==> config.mk <==
export PLATFORM = ihp-sg13g2
export DESIGN_NAME = load_store_unit
export DESIGN_NICKNAME = d
export VERILOG_FILES = /design/src/rtl/lsu_pkg.sv /design/src/rtl/lsu_align.sv /design/src/rtl/load_store_unit.sv
export SDC_FILE = /design/constraint.sdc
export NUM_CORES = 1
export LEC_CHECK = 0
export ABC_AREA = 1
export BUFFER_PORTS_ARGS = -buffer_cell sg13g2_buf_2
export CORE_UTILIZATION = 49
export DETAILED_ROUTE_END_ITERATION = 8
export PLACE_DENSITY = 0.88
export SLEW_MARGIN = 20
export SYNTH_ARGS = -nofsm -noshare
export SYNTH_HDL_FRONTEND = slang
export SYNTH_SLANG_ARGS = --single-unit
==> constraint.sdc <==
create_clock -name clk -period 1.31 [get_ports clk]
set_clock_uncertainty 0.15 [all_clocks]
set_input_delay 0.0655 -clock clk [delete_from_list [all_inputs] [get_ports clk]]
set_output_delay 0.0655 -clock clk [all_outputs]
set_load 0.05 [all_outputs]
==> src/rtl/lsu_pkg.sv <==
`default_nettype none
// +--------------------------------------------------------------------------+
// | Module      : lsu_pkg                                                    |
// | Description : Shared definitions for the load/store unit: RV32I funct3   |
// |               encodings, FSM state encoding and the access-legality      |
// |               check applied when a request is accepted.                  |
// | Revision    : 1.0 - initial release                                      |
// +--------------------------------------------------------------------------+
package lsu_pkg;

  localparam logic [2:0] F3_B  = 3'b000;
  localparam logic [2:0] F3_H  = 3'b001;
  localparam logic [2:0] F3_W  = 3'b010;
  localparam logic [2:0] F3_BU = 3'b100;
  localparam logic [2:0] F3_HU = 3'b101;

  typedef enum logic [2:0] {
    ST_IDLE     = 3'd0,
    ST_RD       = 3'd1,
    ST_WR       = 3'd2,
    ST_MERGE_WR = 3'd3,
    ST_DONE     = 3'd4
  } lsu_state_e;

  // Returns 1 when the access must be refused: illegal funct3 for the
  // direction, misaligned halfword/word, or word index beyond the memory.
  function automatic logic lsu_check_err(input logic        we,
                                         input logic [2:0]  funct3,
                                         input logic [31:0] addr,
                                         input logic [31:0] mem_words);
    logic illegal;
    logic misaligned;
    logic out_of_range;
    case (funct3)
      F3_B, F3_H, F3_W: illegal = 1'b0;
      F3_BU, F3_HU:     illegal = we;  // no unsigned store forms
      default:          illegal = 1'b1;
    endcase
    misaligned = 1'b0;
    if ((funct3 == F3_H || funct3 == F3_HU) && addr[0]) misaligned = 1'b1;
    if (funct3 == F3_W && addr[1:0] != 2'b00)           misaligned = 1'b1;
    out_of_range = ({2'b00, addr[31:2]} >= mem_words);
    return illegal | misaligned | out_of_range;
  endfunction

endpackage : lsu_pkg
`default_nettype wire

==> src/rtl/lsu_align.sv <==
`default_nettype none
// +--------------------------------------------------------------------------+
// | Module      : lsu_align                                                  |
// | Description : Combinational byte/halfword lane logic. Extracts and       |
// |               sign/zero-extends a load value from a memory word, and     |
// |               builds the merged word for sub-word stores.                |
// | Ports       : word        - 32-bit memory word                           |
// |               byte_off    - address bits [1:0]                           |
// |               funct3      - RV32I load/store funct3                      |
// |               store_data  - store data (low byte/half for SB/SH)         |
// |               load_data   - extended load result                         |
// |               merged_word - word with target lane(s) replaced            |
// | Revision    : 1.0 - initial release                                      |
// +--------------------------------------------------------------------------+
module lsu_align
  import lsu_pkg::*;
(
  input  logic [31:0] word,
  input  logic [1:0]  byte_off,
  input  logic [2:0]  funct3,
  input  logic [31:0] store_data,
  output logic [31:0] load_data,
  output logic [31:0] merged_word
);

  logic [7:0]  sel_byte;
  logic [15:0] sel_half;

  always_comb begin
    sel_byte = word[{byte_off, 3'b000} +: 8];
    sel_half = byte_off[1] ? word[31:16] : word[15:0];

    case (funct3)
      F3_B:    load_data = {{24{sel_byte[7]}}, sel_byte};
      F3_BU:   load_data = {24'h000000, sel_byte};
      F3_H:    load_data = {{16{sel_half[15]}}, sel_half};
      F3_HU:   load_data = {16'h0000, sel_half};
      default: load_data = word;
    endcase

    // Untouched lanes keep the value read from memory.
    merged_word = word;
    case (funct3)
      F3_B: merged_word[{byte_off, 3'b000} +: 8] = store_data[7:0];
      F3_H: begin
        if (byte_off[1]) merged_word[31:16] = store_data[15:0];
        else             merged_word[15:0]  = store_data[15:0];
      end
      default: merged_word = store_data;
    endcase
  end

endmodule : lsu_align
`default_nettype wire

==> src/rtl/load_store_unit.sv <==
`default_nettype none
// +--------------------------------------------------------------------------+
// | Module      : load_store_unit                                            |
// | Description : MEM-stage initiator for a word-organised data memory.      |
// |               Handles LB/LH/LW/LBU/LHU/SB/SH/SW, using read-modify-write |
// |               for sub-word stores, and reports illegal accesses.         |
// | Ports       : clk, rst             - clock, sync active-high reset       |
// |               req_*                - request channel (valid/ready)       |
// |               resp_*               - one-cycle response pulse            |
// |               mem_*                - data memory interface               |
// | Revision    : 1.0 - initial release                                      |
// +--------------------------------------------------------------------------+
module load_store_unit
  import lsu_pkg::*;
#(
  parameter int unsigned MEM_WORDS = 256
) (
  input  logic        clk,
  input  logic        rst,
  input  logic        req_valid,
  output logic        req_ready,
  input  logic        req_we,
  input  logic [2:0]  req_funct3,
  input  logic [31:0] req_addr,
  input  logic [31:0] req_wdata,
  output logic        resp_valid,
  output logic        resp_err,
  output logic [31:0] resp_rdata,
  output logic        mem_read,
  output logic        mem_write,
  output logic [31:0] mem_addr,
  output logic [31:0] mem_wdata,
  input  logic [31:0] mem_rdata
);

  localparam logic [31:0] MEM_WORDS_W = 32'(MEM_WORDS);

  lsu_state_e  state_q, state_d;
  logic        we_q, we_d;
  logic [2:0]  funct3_q, funct3_d;
  logic [31:0] addr_q, addr_d;
  logic [31:0] wdata_q, wdata_d;
  logic [31:0] merge_q, merge_d;
  logic        resp_err_q, resp_err_d;
  logic [31:0] resp_rdata_q, resp_rdata_d;

  logic [31:0] align_word;
  logic [31:0] load_data;
  logic [31:0] merged_word;

  // The aligner sees live memory data in RD (load extraction) and the
  // captured word in MERGE_WR (store merge).
  assign align_word = (state_q == ST_RD) ? mem_rdata : merge_q;

  lsu_align u_align (
    .word        (align_word),
    .byte_off    (addr_q[1:0]),
    .funct3      (funct3_q),
    .store_data  (wdata_q),
    .load_data   (load_data),
    .merged_word (merged_word)
  );

  always_comb begin
    state_d      = state_q;
    we_d         = we_q;
    funct3_d     = funct3_q;
    addr_d       = addr_q;
    wdata_d      = wdata_q;
    merge_d      = merge_q;
    resp_err_d   = resp_err_q;
    resp_rdata_d = resp_rdata_q;

    case (state_q)
      ST_IDLE: begin
        if (req_valid) begin
          we_d         = req_we;
          funct3_d     = req_funct3;
          addr_d       = req_addr;
          wdata_d      = req_wdata;
          resp_rdata_d = 32'h0;
          resp_err_d   = lsu_check_err(req_we, req_funct3, req_addr, MEM_WORDS_W);
          if (resp_err_d)                          state_d = ST_DONE;
          else if (req_we && req_funct3 == F3_W)   state_d = ST_WR;
          else                                     state_d = ST_RD;
        end
      end
      ST_RD: begin
        if (we_q) begin
          merge_d = mem_rdata;
          state_d = ST_MERGE_WR;
        end else begin
          resp_rdata_d = load_data;
          state_d      = ST_DONE;
        end
      end
      ST_WR:       state_d = ST_DONE;
      ST_MERGE_WR: state_d = ST_DONE;
      ST_DONE: begin
        resp_err_d   = 1'b0;
        resp_rdata_d = 32'h0;
        state_d      = ST_IDLE;
      end
      default:     state_d = ST_IDLE;
    endcase
  end

  always_ff @(posedge clk) begin
    if (rst) begin
      state_q      <= ST_IDLE;
      we_q         <= 1'b0;
      funct3_q     <= 3'b000;
      addr_q       <= 32'h0;
      wdata_q      <= 32'h0;
      merge_q      <= 32'h0;
      resp_err_q   <= 1'b0;
      resp_rdata_q <= 32'h0;
    end else begin
      state_q      <= state_d;
      we_q         <= we_d;
      funct3_q     <= funct3_d;
      addr_q       <= addr_d;
      wdata_q      <= wdata_d;
      merge_q      <= merge_d;
      resp_err_q   <= resp_err_d;
      resp_rdata_q <= resp_rdata_d;
    end
  end

  // Memory strobes are pure state decodes, so they drop the cycle the FSM
  // leaves an access state and can never overlap.
  always_comb begin
    req_ready  = (state_q == ST_IDLE);
    resp_valid = (state_q == ST_DONE);
    resp_err   = resp_err_q;
    resp_rdata = resp_rdata_q;
    mem_read   = (state_q == ST_RD);
    mem_write  = (state_q == ST_WR) || (state_q == ST_MERGE_WR);
    mem_addr   = 32'h0;
    mem_wdata  = 32'h0;
    if (mem_read || mem_write) mem_addr = {addr_q[31:2], 2'b00};
    if (state_q == ST_WR)       mem_wdata = wdata_q;
    if (state_q == ST_MERGE_WR) mem_wdata = merged_word;
  end

endmodule : load_store_unit
`default_nettype wire

Word level (Yosys, flattened, before mapping)
Cells that the tools add are included.
{ "word_totals": {"out_inout_bits": 101, "in_bits": 103, "reg_bits": 136} }
{ "classes": {"n_shift": 3, "reduce_logical": 19, "n_addsub": 1, "muxes": 27, "bitwise": 2, "n_eq_ne": 13, "magnitude_cmp": 1} }
{ "ops": {"columns": ["cell", "count"], "rows": [
  ["two-way mux 32 bit", 6],
  ["case mux 32 bit (4 select lines)", 1],
  ["case mux 32 bit (3 select lines)", 1],
  ["case mux 32 bit (2 select lines)", 1],
  ["two-way mux 16 bit", 3],
  ["bitwise mux 32 bit", 1],
  ["variable shift 8 x 7 -> 32 bit, first input constant", 1],
  ["variable part select 32 x 6 -> 8 bit", 1],
  ["variable part select 8 x 7 -> 32 bit", 1],
  ["greater-or-equal comparator 30 x 9 -> 1 bit, second input constant", 1],
  ["== test 3 bit, second input constant", 5],
  ["== test 3 x 1 -> 1 bit, second input constant", 3],
  ["== test 3 x 2 -> 1 bit, second input constant", 3],
  ["logical NOT 3 bit", 3],
  ["two-way mux 3 bit", 3],
  ["case mux 3 bit (3 select lines)", 1],
  ["two-way mux 1 bit", 7],
  ["negation 5 -> 7 bit", 1],
  ["AND reduction 2 bit", 3],
  ["inequality test 2 bit, second input constant", 2],
  ["case mux 1 bit (2 select lines)", 2],
  ["nonzero test 2 bit", 2],
  ["OR reduction 2 bit", 2],
  ["logical AND 1 bit", 3],
  ["other kinds (6)", 9]
]} }

Depth between registers and ports, before layout
Gate-level depths: netlist of run 1.
{ "logic_depth": {"ltp_word": 12, "ltp_mapped": 13, "depth_no_buf": 11} }

Hierarchy
From an unflattened synthesis of run 1, not the netlist that was laid out.
{ "hier_totals": {"cells_unflattened": 1133, "hier_area_um2": 14653.1} }
{ "modules_own_cells": {"columns": ["mod", "instances", "cells_per_inst", "area_each_um2", "seq_area_each_um2"], "rows": [
  ["load_store_unit", 1, 824, 12151.6, 6662.5],
  ["lsu_align", 1, 309, 2501.5, 0.0]
]} }

Worst setup path before layout of run 1
Ideal clock, no wire load.
{ "synth_path": {"path_kind": "flip-flop to output port", "start": "register state_q[1]", "end": "output mem_wdata[21]", "path_stages_with_launch": 7, "path_buffers": 2, "t_arrival_ns": 1.297, "t_required_ns": 1.094, "setup_slack_ns": -0.202, "cell_sequence": "dfrbpq_1 -> inv_4 -> nor2_2 -> o21ai_1 -> buf_1 -> buf_1 -> o21ai_1"} }
{ "synth_between": {"elab_chain_len": 5, "word_cells_on_any_way": 9, "classes_between": "eq/ne (3); mux (6)"} }
{ "synth_rtl": {"columns": ["element", "line_no", "source"], "rows": [
  ["from (decl)", "load_store_unit.sv:38", "lsu_state_e state_q, state_d;"],
  ["from (signal assigned)", "load_store_unit.sv:119", "state_q <= state_d;"],
  ["== test 3 x 1 -> 1 bit", "load_store_unit.sv:53", "assign align_word = (state_q == ST_RD) ? mem_rdata : merge_q;"],
  ["two-way mux 32 bit", "load_store_unit.sv:53", null],
  ["two-way mux 16 bit / bitwise mux 32 bit (equally long branches)", "lsu_align.sv:46, lsu_align.sv:44", null],
  ["case mux 32 bit (2 select lines)", "lsu_align.sv:43", "case (funct3)"],
  ["two-way mux 32 bit (*)", "load_store_unit.sv:143", "if (state_q == ST_MERGE_WR) mem_wdata = merged_word;"],
  ["to (decl)", "load_store_unit.sv:32", "output logic [31:0] mem_wdata,"]
]} }
Mark *: on every way between the ends. The rest lies on a longest branch, timed or not.

Worst setup path after layout of run 1
{ "layout_path": {"start": "register state_q[0]", "end": "output mem_wdata[18]"} }
The elaborated chain is that of the path after synthesis.

==> impl_results.md, run 1 <==
- Status: complete, but fails checks
- Failing checks: max-fanout violations, negative setup slack
- Clock sink count: 136
- Worst Tran Pin Value: 342 ps
- Family with the most delay on the worst path: buffers and inverters
- First-pass GRT wire length: 84.7 mm
- Reg area: 6670 um2
- N_taps: 0
- MaxCap Viol Count: 0
- Cell Count, Final, Fillers Out: 1,800
- Sum Neg Setup Slack: -72,060 ps
- CP cell instances: inv_4 -> nor3_2 -> buf_2 -> buf_8 -> buf_16 -> nand2_2 -> o21ai_1 -> nand2_1 -> o21ai_1 -> nand2_2 -> o21ai_1 -> buf_4
- Routed Antenna Nets: 0
- Slack of the critical path: -1050 ps
- Skew-Pair Late Insertion Delay: 400 ps
- Seq cells post-synth: 136
- Setup CP Type: reg2out
- Final min period: 2360 ps
- Tcrit/Tclk final: 1.80
- Multi-input gate area: 6940 um2
- Vias per cell: 7.10
- Worst slew margin: 0.864
- Area grow syn2layout: 76.3%
- DRC violations left: 0
- Die area: 43,400 um2
- Pint: 10.2 mW
- Share of cells above drive strength 1: 0.349
- Slowest cell delay on critical path: 240 ps
- Worst min path class: in2reg
- Nets@finish: 1,896
- Final Max Tran Viols: 0
- Worst Path Max Fanout: 6
- HPWL Detailed: 32.6 mm
- Crit-path slowest cell: o21ai_1
- DIE HEIGHT: 208 um
- Design area: 25,900 um2
- Worst endpoint required time: 1090 ps
- Cell Pwr Density: 501 nW/um2
- Initial antenna violation count: 0
- CP Depth: 12
- Reg power frac: 0.456
- Placed Area: 18,900 um2
- Setup crit start kind: register
- Io pins: 204
- Initial Util: 0.500
- Vias in the first global route: 10.9k
- Vias: 12.8k
- Critical path's most frequent cell: o21ai_1
- CTS H-tree depth: 5
- Sequential share of the synthesized area: 0.453
- Core Footprint: 29,400 um2
- Fmax: 424 MHz
- Placer congestion estimate: 0.600
- Total track usage: 0.176
- Syn Area/Cell: 13.8 um2
- Cell Rows: 45
- Fill count: 593
- Final wirelength: 71.6 mm
- Port-buffer cells: 201
- GRT overflow: 0
- Hold path cells: 4
- Reg2Reg Depth: 16
- P_leak: 603 nW
- Antenna diode count: 0
- Clock power frac: 0.421
- Switching share of power: 0.213
- Maximum VDD drop: 10.9 mV
- Clk buf depth: 3
- Final Setup Violations: 196
- CP Data Arrival Time: 2140 ps
- WP buf/inv: 5
- Clock transition at path regs: 30 ps
- Post-Synthesis Cells: 1,062
- Core Util, Final: 0.882
- RSZ-0062 raised after global routing: true
- WL per Instance: 39.8 um
- Total Power: 13.0 mW
- Die Width: 208 um
- Hold Vio Cnt, Final: 0
- Drt first pass iters: 7
- Combinational power share: 0.123
- Largest net degree at the start of global routing: 17
- Netlist Area Pre-Place: 14,700 um2
- Yosys warnings: 1
- Net Sw Power: 2.77 mW
- CTS root buf: buf_8
- Cell variety after synth: 31
- Total CTS buffers: 49
- CTS tree: done
- Max-fanout violation count: 1
- Placed cells: 1,539
- Iter 0 DRT Violations: 2,064
- Worst setup EP type: output pin
==> layout make-up <==
| cell class | instances | area share |
|---|---|---|
| clock buffers | 50 | 0.0583 |
| repair buffers | 622 | 0.346 |
| multi-input cells | 715 | 0.268 |
| tie cells | 138 | 0.0386 |
| inverters | 131 | 0.0309 |
| clock inverters | 8 | 0.00168 |
| flip-flops and latches | 136 | 0.257 |
==> metal layers <==
layer	global-route usage	wire (um)	vias up
Metal1	-	-	4931
Metal2	0.441	28500	5802
Metal3	0.236	24900	1781
Metal4	0.0533	17100	257
Metal5	0.000983	1120	-
==> Yosys cell counts <==
library cell | number | area, um2
inv_2 | 6 | 43.5
or2_1 | 1 | 9.07
a21o_1 | 13 | 165
a21oi_2 | 21 | 305
tiehi | 1 | 7.26
a21oi_1 | 125 | 1130
nand4_1 | 1 | 10.9
a22oi_1 | 15 | 163
nor2_2 | 10 | 109
buf_8 | 9 | 212
nor2b_1 | 17 | 154
nand2_1 | 170 | 1230
nor3_1 | 10 | 90.7
buf_4 | 9 | 131
nand2b_2 | 1 | 14.5
buf_2 | 20 | 181
inv_4 | 4 | 43.5
buf_1 | 39 | 283
inv_16 | 1 | 34.5
nor3_2 | 3 | 49.0
nor2_1 | 46 | 334
tielo | 1 | 7.26
nor2b_2 | 1 | 12.7
buf_16 | 1 | 45.4
inv_1 | 120 | 653
nor4_1 | 5 | 54.4
nand2_2 | 32 | 348
o21ai_1 | 191 | 1730
dfrbpq_1 | 136 | 6660
nand3_1 | 45 | 408
nand2b_1 | 8 | 72.6
==> placed cells by master (no fill, tap or decap), drive strengths merged, types with 2 or more instances in the layout <==
cell type and count:
a21oi 146, buf 570, tiehi 136, nor4 5
nand2b 9, nand3 45, a21o 13, nor2 56
nor2b 18, tielo 2, dlygate4sd3 102, inv 139
nand2 202, a22oi 15, o21ai 191, dfrbpq 136
nor3 13
==> kinds of logic after synthesis <==
group / after synthesis / synth area share
AOI/OAI and AO/OA: 365 / 0.238
and+or+nand+nor: 350 / 0.197
buffers and inverters: 209 / 0.111
DFF: 136 / 0.453
other: 2 / 0.000987
==> worst register-to-register path: cells and delay by family (launching register included) <==
kind	cells	stage delay (ps)
simple gates	5	420
flops	1	220
buf+inv	9	870
compound gates	2	220
==> final timing paths <==
path / startpoint / endpoint / slack, ps
max: state_q[0] / mem_wdata[18] / -1050
min: req_addr[19] / addr_q[19] / 110
max reg2reg: state_q[0] / resp_rdata[6] / -730
min reg2reg: resp_rdata[10] / resp_rdata[10] / 150
==> per-stage QoR <==
| step | setup WS (ps) | hold slack, ps |
|---|---|---|
| finish | -1050 | 110 |
| global placement | -392 | 83.6 |
| floorplan | -90.4 | 15.0 |
| CTS | -595 | 66.1 |
| detailed placement | -410 | 96.5 |
| global route | -1060 | 81.6 |
==> registers in the layout (all words and copies together), names as in the netlist <==
name,flops
addr_q,32
merge_q,32
resp_rdata,32
wdata_q,32
funct3_q,3
state_q,3
resp_err,1
we_q,1
==> power groups by stage <==
stage	Combinational, mW	Sequential [mW]	Clock (mW)
3_3_place_gp	0.821	5.93	0
6_report	1.60	5.92	5.46
4_1_cts	1.09	5.90	5.24
3_5_place_dp	0.849	5.94	0
5_1_grt	1.64	5.93	5.61
2_1_floorplan	0.474	5.92	0
==> repair_timing <==
| item | CTS | global route |
|---|---|---|
| setup endpoints to repair | 141 | 201 |
| setup buffers | 87 | 54 |
| gates resized for setup | 228 | 201 |
| endpoints found under the hold margin | 128 | 0 |
| pin swaps | 55 | 87 |
| hold buffers | 102 | 0 |
Power figures use the tool's default switching activity.
==> run 2, diff against run 1 <==
- SKIP_LAST_GASP: not set -> 1
==> impl_results.md, run 2 (synthesis results as in run 1) <==
- Status: complete, but fails checks
- Worst Path Max Fanout: 4 (-2)
- Vias: 12.8k (+0.19%)
- Placer congestion estimate: 0.600 (unchanged)
- Final Setup Violations: 202 (+3.1%)
- Setup crit start kind: register
- CP startpoint: state_q[2]
- Setup CP Type: reg2out
- Fmax: 465 MHz (+9.6%)
- Reg power frac: 0.462 (+0.006)
- N_taps: 0 (unchanged)
- Metal4 wire length: 17.1 mm (+0.47%)
- Pint: 10.1 mW (-1.3%)
- HPWL Detailed: 32.6 mm (unchanged)
- Max-fanout violation count: 1 (unchanged)
- Worst Setup EP: mem_wdata[17]
- Initial Util: 0.500 (unchanged)
- WL per Instance: 40.5 um (+1.8%)
- Metal2 wire length: 29.0 mm (+1.9%)
- CP Data Arrival Time: 1940 ps (-200 ps)
- R2r endpoint: resp_rdata[27]
- Combinational power share: 0.111 (-0.012)
- Tcrit/Tclk final: 1.64 (-0.157)
- Worst slew margin: 0.858 (-0.00548)
- Reg-to-reg slack, setup: -780 ps (-50 ps)
- Final min period: 2150 ps (-206 ps)
- Antenna diode count: 0 (unchanged)
- RSZ-0062 raised after global routing: true
- Commonest non-fill, non-tap cell in the layout: o21ai_1
- Worst Tran Pin Value: 356 ps (+13.7 ps)
- Metal3 wire len: 25.1 mm (+0.99%)
- Cell Pwr Density: 502 nW/um2 (+0.18%)
- Fill count: 684 (+15%)
- First-pass GRT wire length: 82.1 mm (-3.0%)
- Net Sw Power: 2.74 mW (-1.1%)
- Sum Neg Setup Slack: -79,920 ps (-7860 ps)
- CTS H-tree depth: 5 (unchanged)
- Skew-Pair Late Insertion Delay: 390 ps (about the same)
- Clock sink count: 136 (unchanged)
- Reg2Reg Depth: 17 (+1)
- Area grow syn2layout: 73.8%
- Port-buffer cells: 201 (unchanged)
- Iter 0 DRT Violations: 2,029 (-1.7%)
- Most frequent cells in the layout: 191 x o21ai_1, 189 x buf_2, 160 x buf_1
- Switching share of power: 0.214 (+0.000400)
- Clock power frac: 0.427 (+0.006)
- Drt first pass iters: 9 (+2)
- Largest net degree at the start of global routing: 17 (unchanged)
- Placed Area: 18,900 um2 (unchanged)
- Vias in the first global route: 10.8k (-0.33%)
- Worst min path class: in2reg
- MaxCap Viol Count: 0 (unchanged)
- CTS tree: done
- R2R Path Start: state_q[2]
- GRT overflow: 0 (unchanged)
- Vias per cell: 7.12 (+0.30%)
- DRC violations left: 5 (+5)
- P_leak: 600 nW (-0.55%)
- Slack of the critical path: -841 ps (+206 ps)
- Worst endpoint required time: 1090 ps (about the same)
- Total CTS buffers: 49 (unchanged)
- Hold Vio Cnt, Final: 0 (unchanged)
- Worst setup EP type: output pin
- Die area: 43,400 um2 (unchanged)
- CTS root buf: buf_8
- Final Max Tran Viols: 0 (unchanged)
- Nets@finish: 1,894 (-0.11%)
- Core Footprint: 29,400 um2 (unchanged)
- Clk buf depth: 3 (unchanged)
- Clock transition at path regs: 30 ps (about the same)
- Die Width: 208 um (unchanged)
- Maximum VDD drop: 12.6 mV (+16%)
- Total track usage: 0.171 (-0.00535)
- Design area: 25,600 um2 (-1.4%)
- Io pins: 204 (unchanged)
- DIE HEIGHT: 208 um (unchanged)
- Share of cells above drive strength 1: 0.336 (-0.0135)
- Cell Rows: 45 (unchanged)
- Initial antenna violation count: 0 (unchanged)
- Final wirelength: 72.7 mm (+1.6%)
- Routed Antenna Nets: 0 (unchanged)
- Failing checks: design-rule violations, max-fanout violations, negative setup slack
- Total Power: 12.8 mW (-1.3%)
run 2: changes by cell type in the layout (fill, tap and decap cells not counted), sizes merged:
cell | previous run | this run
buf | 570 | 568
run 2: worst min path at each step:
stage,from,end,cells past startpoint,slack [ps]
2_1_floorplan,req_funct3[1],funct3_q[1],2,20
3_3_place_gp,req_wdata[14],wdata_q[14],3,80
3_5_place_dp,req_addr[17],addr_q[17],3,100
4_1_cts,req_addr[17],addr_q[17],4,70
5_1_grt,req_addr[14],addr_q[14],4,110
6_report,req_addr[14],addr_q[14],4,100
run 2: worst max-delay path, stage by stage (launching register included):
cell and delay (ps):
dfrbpq_2 210, buf_8 90, nor3_2 130, buf_8 130
buf_16 80, nand2_2 70, o21ai_1 150, a21oi_1 150
nand2b_1 130, a21o_1 130, o21ai_1 70, buf_4 170
run 2: power by group through the flow:
stage / sequential, mW / combinational (mW) / clock [mW]
CTS: 5.90 / 1.07 / 5.24
global placement: 5.93 / 0.821 / 0
detailed placement: 5.94 / 0.849 / 0
finish: 5.93 / 1.42 / 5.48
floorplan: 5.92 / 0.474 / 0
global route: 5.93 / 1.46 / 5.60
run 2: timing repair:
item                       4_1_cts  5_1_grt
pin swaps                       46       82
gates resized for setup        182      204
setup endpoints to repair      141      202
setup buffers                   87       57
hold buffers                   102        0
hold endpoints to repair       128        0
run 2: area by class of cell:
cell class,count,area (um2),share of cell area
timing repair buffer,620,8690,0.340
multi-input combinational,715,6830,0.267
sequential,136,6670,0.261
clock buffer,50,1510,0.0591
tie,138,1000,0.0392
inverter,131,813,0.0318
clock inverter,8,43.5,0.00170
run 2: routing by layer:
layer,up-vias,share of wire,GRT usage
Metal1,4940,-,-
Metal2,5801,0.40,0.416
Metal3,1785,0.35,0.230
Metal4,269,0.24,0.0620
Metal5,-,0.020,0.00131
run 2: stage by stage:
stage | instances | utilization | setup WS [ps] | hold slack [ps]
final | 1798 | 0.870 | -841 | 98.4
after detailed placement | 1539 | 0.643 | -410 | 96.5
after global routing | 1798 | 0.870 | -915 | 106
after floorplan | 1198 | - | -90.4 | 15.0
after CTS | 1780 | 0.813 | -595 | 66.1
after global placement | 1539 | 0.643 | -392 | 83.6
==> run 3, diff against run 2 <==
- SETUP_SLACK_MARGIN: not set -> 0.5
==> impl_results.md, run 3 (synthesis results as in run 1) <==
- Status: complete, but fails checks
- Failing checks: negative hold slack, max-fanout violations, negative setup slack
- CTS tree: done
- Worst Tran Pin Value: 310 ps (-46.3 ps)
- Reg area: 6700 um2 (+0.46%)
- Clock transition at path regs: 30 ps (about the same)
- Largest net degree at the start of global routing: 17 (unchanged)
- CTS H-tree depth: 5 (unchanged)
- Worst endpoint required time: 1090 ps (about the same)
- Antenna diode count: 0 (unchanged)
- P_leak: 580 nW (-3.3%)
- DIE HEIGHT: 208 um (unchanged)
- Worst setup EP type: output pin
- Worst min path class: in2reg
- Tcrit/Tclk final: 1.61 (-0.0331)
- Hold path cells: 6 (+2)
- Io pins: 204 (unchanged)
- Final Max Tran Viols: 0 (unchanged)
- Vias per cell: 6.65 (-6.6%)
- CTS root buf: buf_8
- WP buf/inv: 6 (+2)
- Iter 0 DRT Violations: 1,891 (-6.8%)
- Area grow syn2layout: 75.2%
- Clk buf depth: 3 (unchanged)
- Metal3 wire len: 24.3 mm (-3.2%)
- Skew-Pair Late Insertion Delay: 400 ps (about the same)
- RSZ-0062 raised after global routing: true
- Fin Hold WS: -13.5 ps (-112 ps)
- Metal2 wire length: 28.3 mm (-2.5%)
- Reg-to-reg slack, setup: -730 ps (+50 ps)
- Setup CP Type: reg2out
- Maximum VDD drop: 28.3 mV (+120%)
- Drt first pass iters: 6 (-3)
- Initial Util: 0.500 (unchanged)
- Core Util, Final: 0.877 (+0.00722)
- Sum Neg Setup Slack: -75,520 ps (+4400 ps)
- CP Data Arrival Time: 1890 ps (-50 ps)
- Fill count: 731 (+6.9%)
- Fmax: 475 MHz (+2.1%)
- Placer congestion estimate: 0.590 (-1.7%)
- Family with the most delay on the worst path: buffers and inverters
- Core Footprint: 29,400 um2 (unchanged)
- Nets@finish: 1,930 (+1.9%)
- Cell Pwr Density: 491 nW/um2 (-2.2%)
- Share of cells above drive strength 1: 0.341 (+0.00522)
- Pint: 10.1 mW (+0.14%)
- Switching share of power: 0.201 (-0.0124)
- Total track usage: 0.173 (+0.00254)
- Clock power frac: 0.422 (-0.005)
- Reg power frac: 0.469 (+0.007)
- GRT overflow: 0 (unchanged)
- Reg2Reg Depth: 20 (+3)
- Die Width: 208 um (unchanged)
- Slowest cell delay on critical path: 210 ps (about the same)
- Hold buffer count at CTS: 101 (-0.98%)
- HPWL Detailed: 33.0 mm (+1.3%)
- Final min period: 2110 ps (-43.4 ps)
- N_taps: 0 (unchanged)
- Worst slew margin: 0.876 (+0.0185)
- Net Sw Power: 2.54 mW (-7.1%)
- Vias in the first global route: 11.0k (+1.8%)
- Max-fanout violation count: 1 (unchanged)
- Combinational power share: 0.109 (-0.002)
- First-pass GRT wire length: 83.5 mm (+1.7%)
- Setup crit start kind: register
- Setup WS pre-CTS: -262 ps (+148 ps)
- WL per Instance: 35.8 um (-11%)
- Commonest non-fill, non-tap cell in the layout: buf_1
- Hold Vio Cnt, Final: 1 (+1)
- Placed cells: 1,564 (+1.6%)
- Worst-case hold path end point: wdata_q[29]
- Cell Count, Final, Fillers Out: 1,835 (+2.1%)
- Routed Antenna Nets: 0 (unchanged)
- Most frequent cells in the layout: 196 x buf_1, 191 x o21ai_1, 180 x buf_2
- MaxCap Viol Count: 0 (unchanged)
- R2R Path Start: state_q[2]
- Cell Rows: 45 (unchanged)
- Vias: 12.2k (-4.6%)
- Initial antenna violation count: 0 (unchanged)
- CP cell instances: inv_4 -> nand3_1 -> buf_1 -> buf_8 -> nand2_1 -> o21ai_1 -> buf_2 -> buf_1 -> o21ai_1 -> nand2_1 -> a21o_1 -> o21ai_1 -> buf_4
- Final Setup Violations: 201 (-0.50%)
- Multi-input gate area: 6870 um2 (+0.61%)
- Slack of the critical path: -797 ps (+43.4 ps)
- Die area: 43,400 um2 (unchanged)
- Port-buffer cells: 201 (unchanged)
- Total CTS buffers: 49 (unchanged)
- Metal4 wire length: 12.5 mm (-27%)
- Hold Crit Start: req_valid
- DRC violations left: 0 (-5)
- R2r endpoint: resp_rdata[13]
- Clock sink count: 136 (unchanged)
- Critical path's most frequent cell: o21ai_1
- Worst Path Max Fanout: 4 (unchanged)
- Crit-path slowest cell: dfrbpq_2
- Final wirelength: 65.7 mm (-9.6%)
run 3: cell count changes in the layout (fill, tap and decap cells not counted), sizes merged:
cell         previous run  this run
buf                   568       606
dlygate4sd3           102       101
run 3: area by class of cell:
| class | instances | share of cell area |
|---|---|---|
| timing repair buffer | 656 | 0.343 |
| multi-input combinational | 715 | 0.267 |
| sequential | 136 | 0.260 |
| clock buffer | 51 | 0.0589 |
| tie | 138 | 0.0389 |
| inverter | 131 | 0.0309 |
| clock inverter | 8 | 0.00169 |
run 3: power groups by stage:
stage | sequential, mW | combinational (mW) | clock [mW]
after detailed placement | 5.94 | 0.841 | 0
after CTS | 5.90 | 1.10 | 5.21
after global placement | 5.93 | 0.814 | 0
final | 5.93 | 1.38 | 5.33
after global routing | 5.93 | 1.44 | 5.50
after floorplan | 5.92 | 0.492 | 0
run 3: worst max path at each step:
| stage | from | to | cells past startpoint |
|---|---|---|---|
| floorplan | state_q[1] | mem_wdata[21] | 6 |
| global placement | state_q[0] | mem_wdata[20] | 10 |
| detailed placement | state_q[0] | resp_rdata[30] | 13 |
| CTS | state_q[1] | mem_wdata[29] | 12 |
| global route | state_q[1] | mem_wdata[24] | 13 |
| finish | state_q[2] | mem_wdata[24] | 13 |
run 3: metrics by stage:
stage               power (mW)  area (um2)
floorplan                 6.42       16200
global placement          6.75       19200
detailed placement        6.78       19200
CTS                       12.2       24400
global route              12.9       25800
finish                    12.6       25800
run 3: what timing repair did:
item | CTS | global route
endpoints found under the hold margin | 118 | 8
setup buffers | 49 | 62
gates resized for setup | 234 | 136
pin swaps | 59 | 68
gates cloned | 0 | 0
endpoints found under the setup margin | 235 | 235
run 3: per-layer routing:
metal / track usage / up-vias / part of all wire
Metal1: - / 4999 / -
Metal2: 0.428 / 5655 / 0.43
Metal3: 0.244 / 1451 / 0.37
Metal4: 0.0437 / 97 / 0.19
Metal5: 0.000410 / - / 0.0097
run 3: worst register-to-register path, stage delays in order (launching register included):
cell and delay, ps:
dfrbpq_2 210, inv_4 30, nand3_1 130, buf_1 120, buf_8 80, buf_8 80
nand2_2 40, nand2_2 90, buf_1 90, buf_1 60, buf_1 60, buf_1 60
buf_1 70, nor2_2 70, nor2_2 40, nand2_2 40, nand2_2 140, buf_8 120
nand3_1 70, nand2_2 80, a21oi_2 70
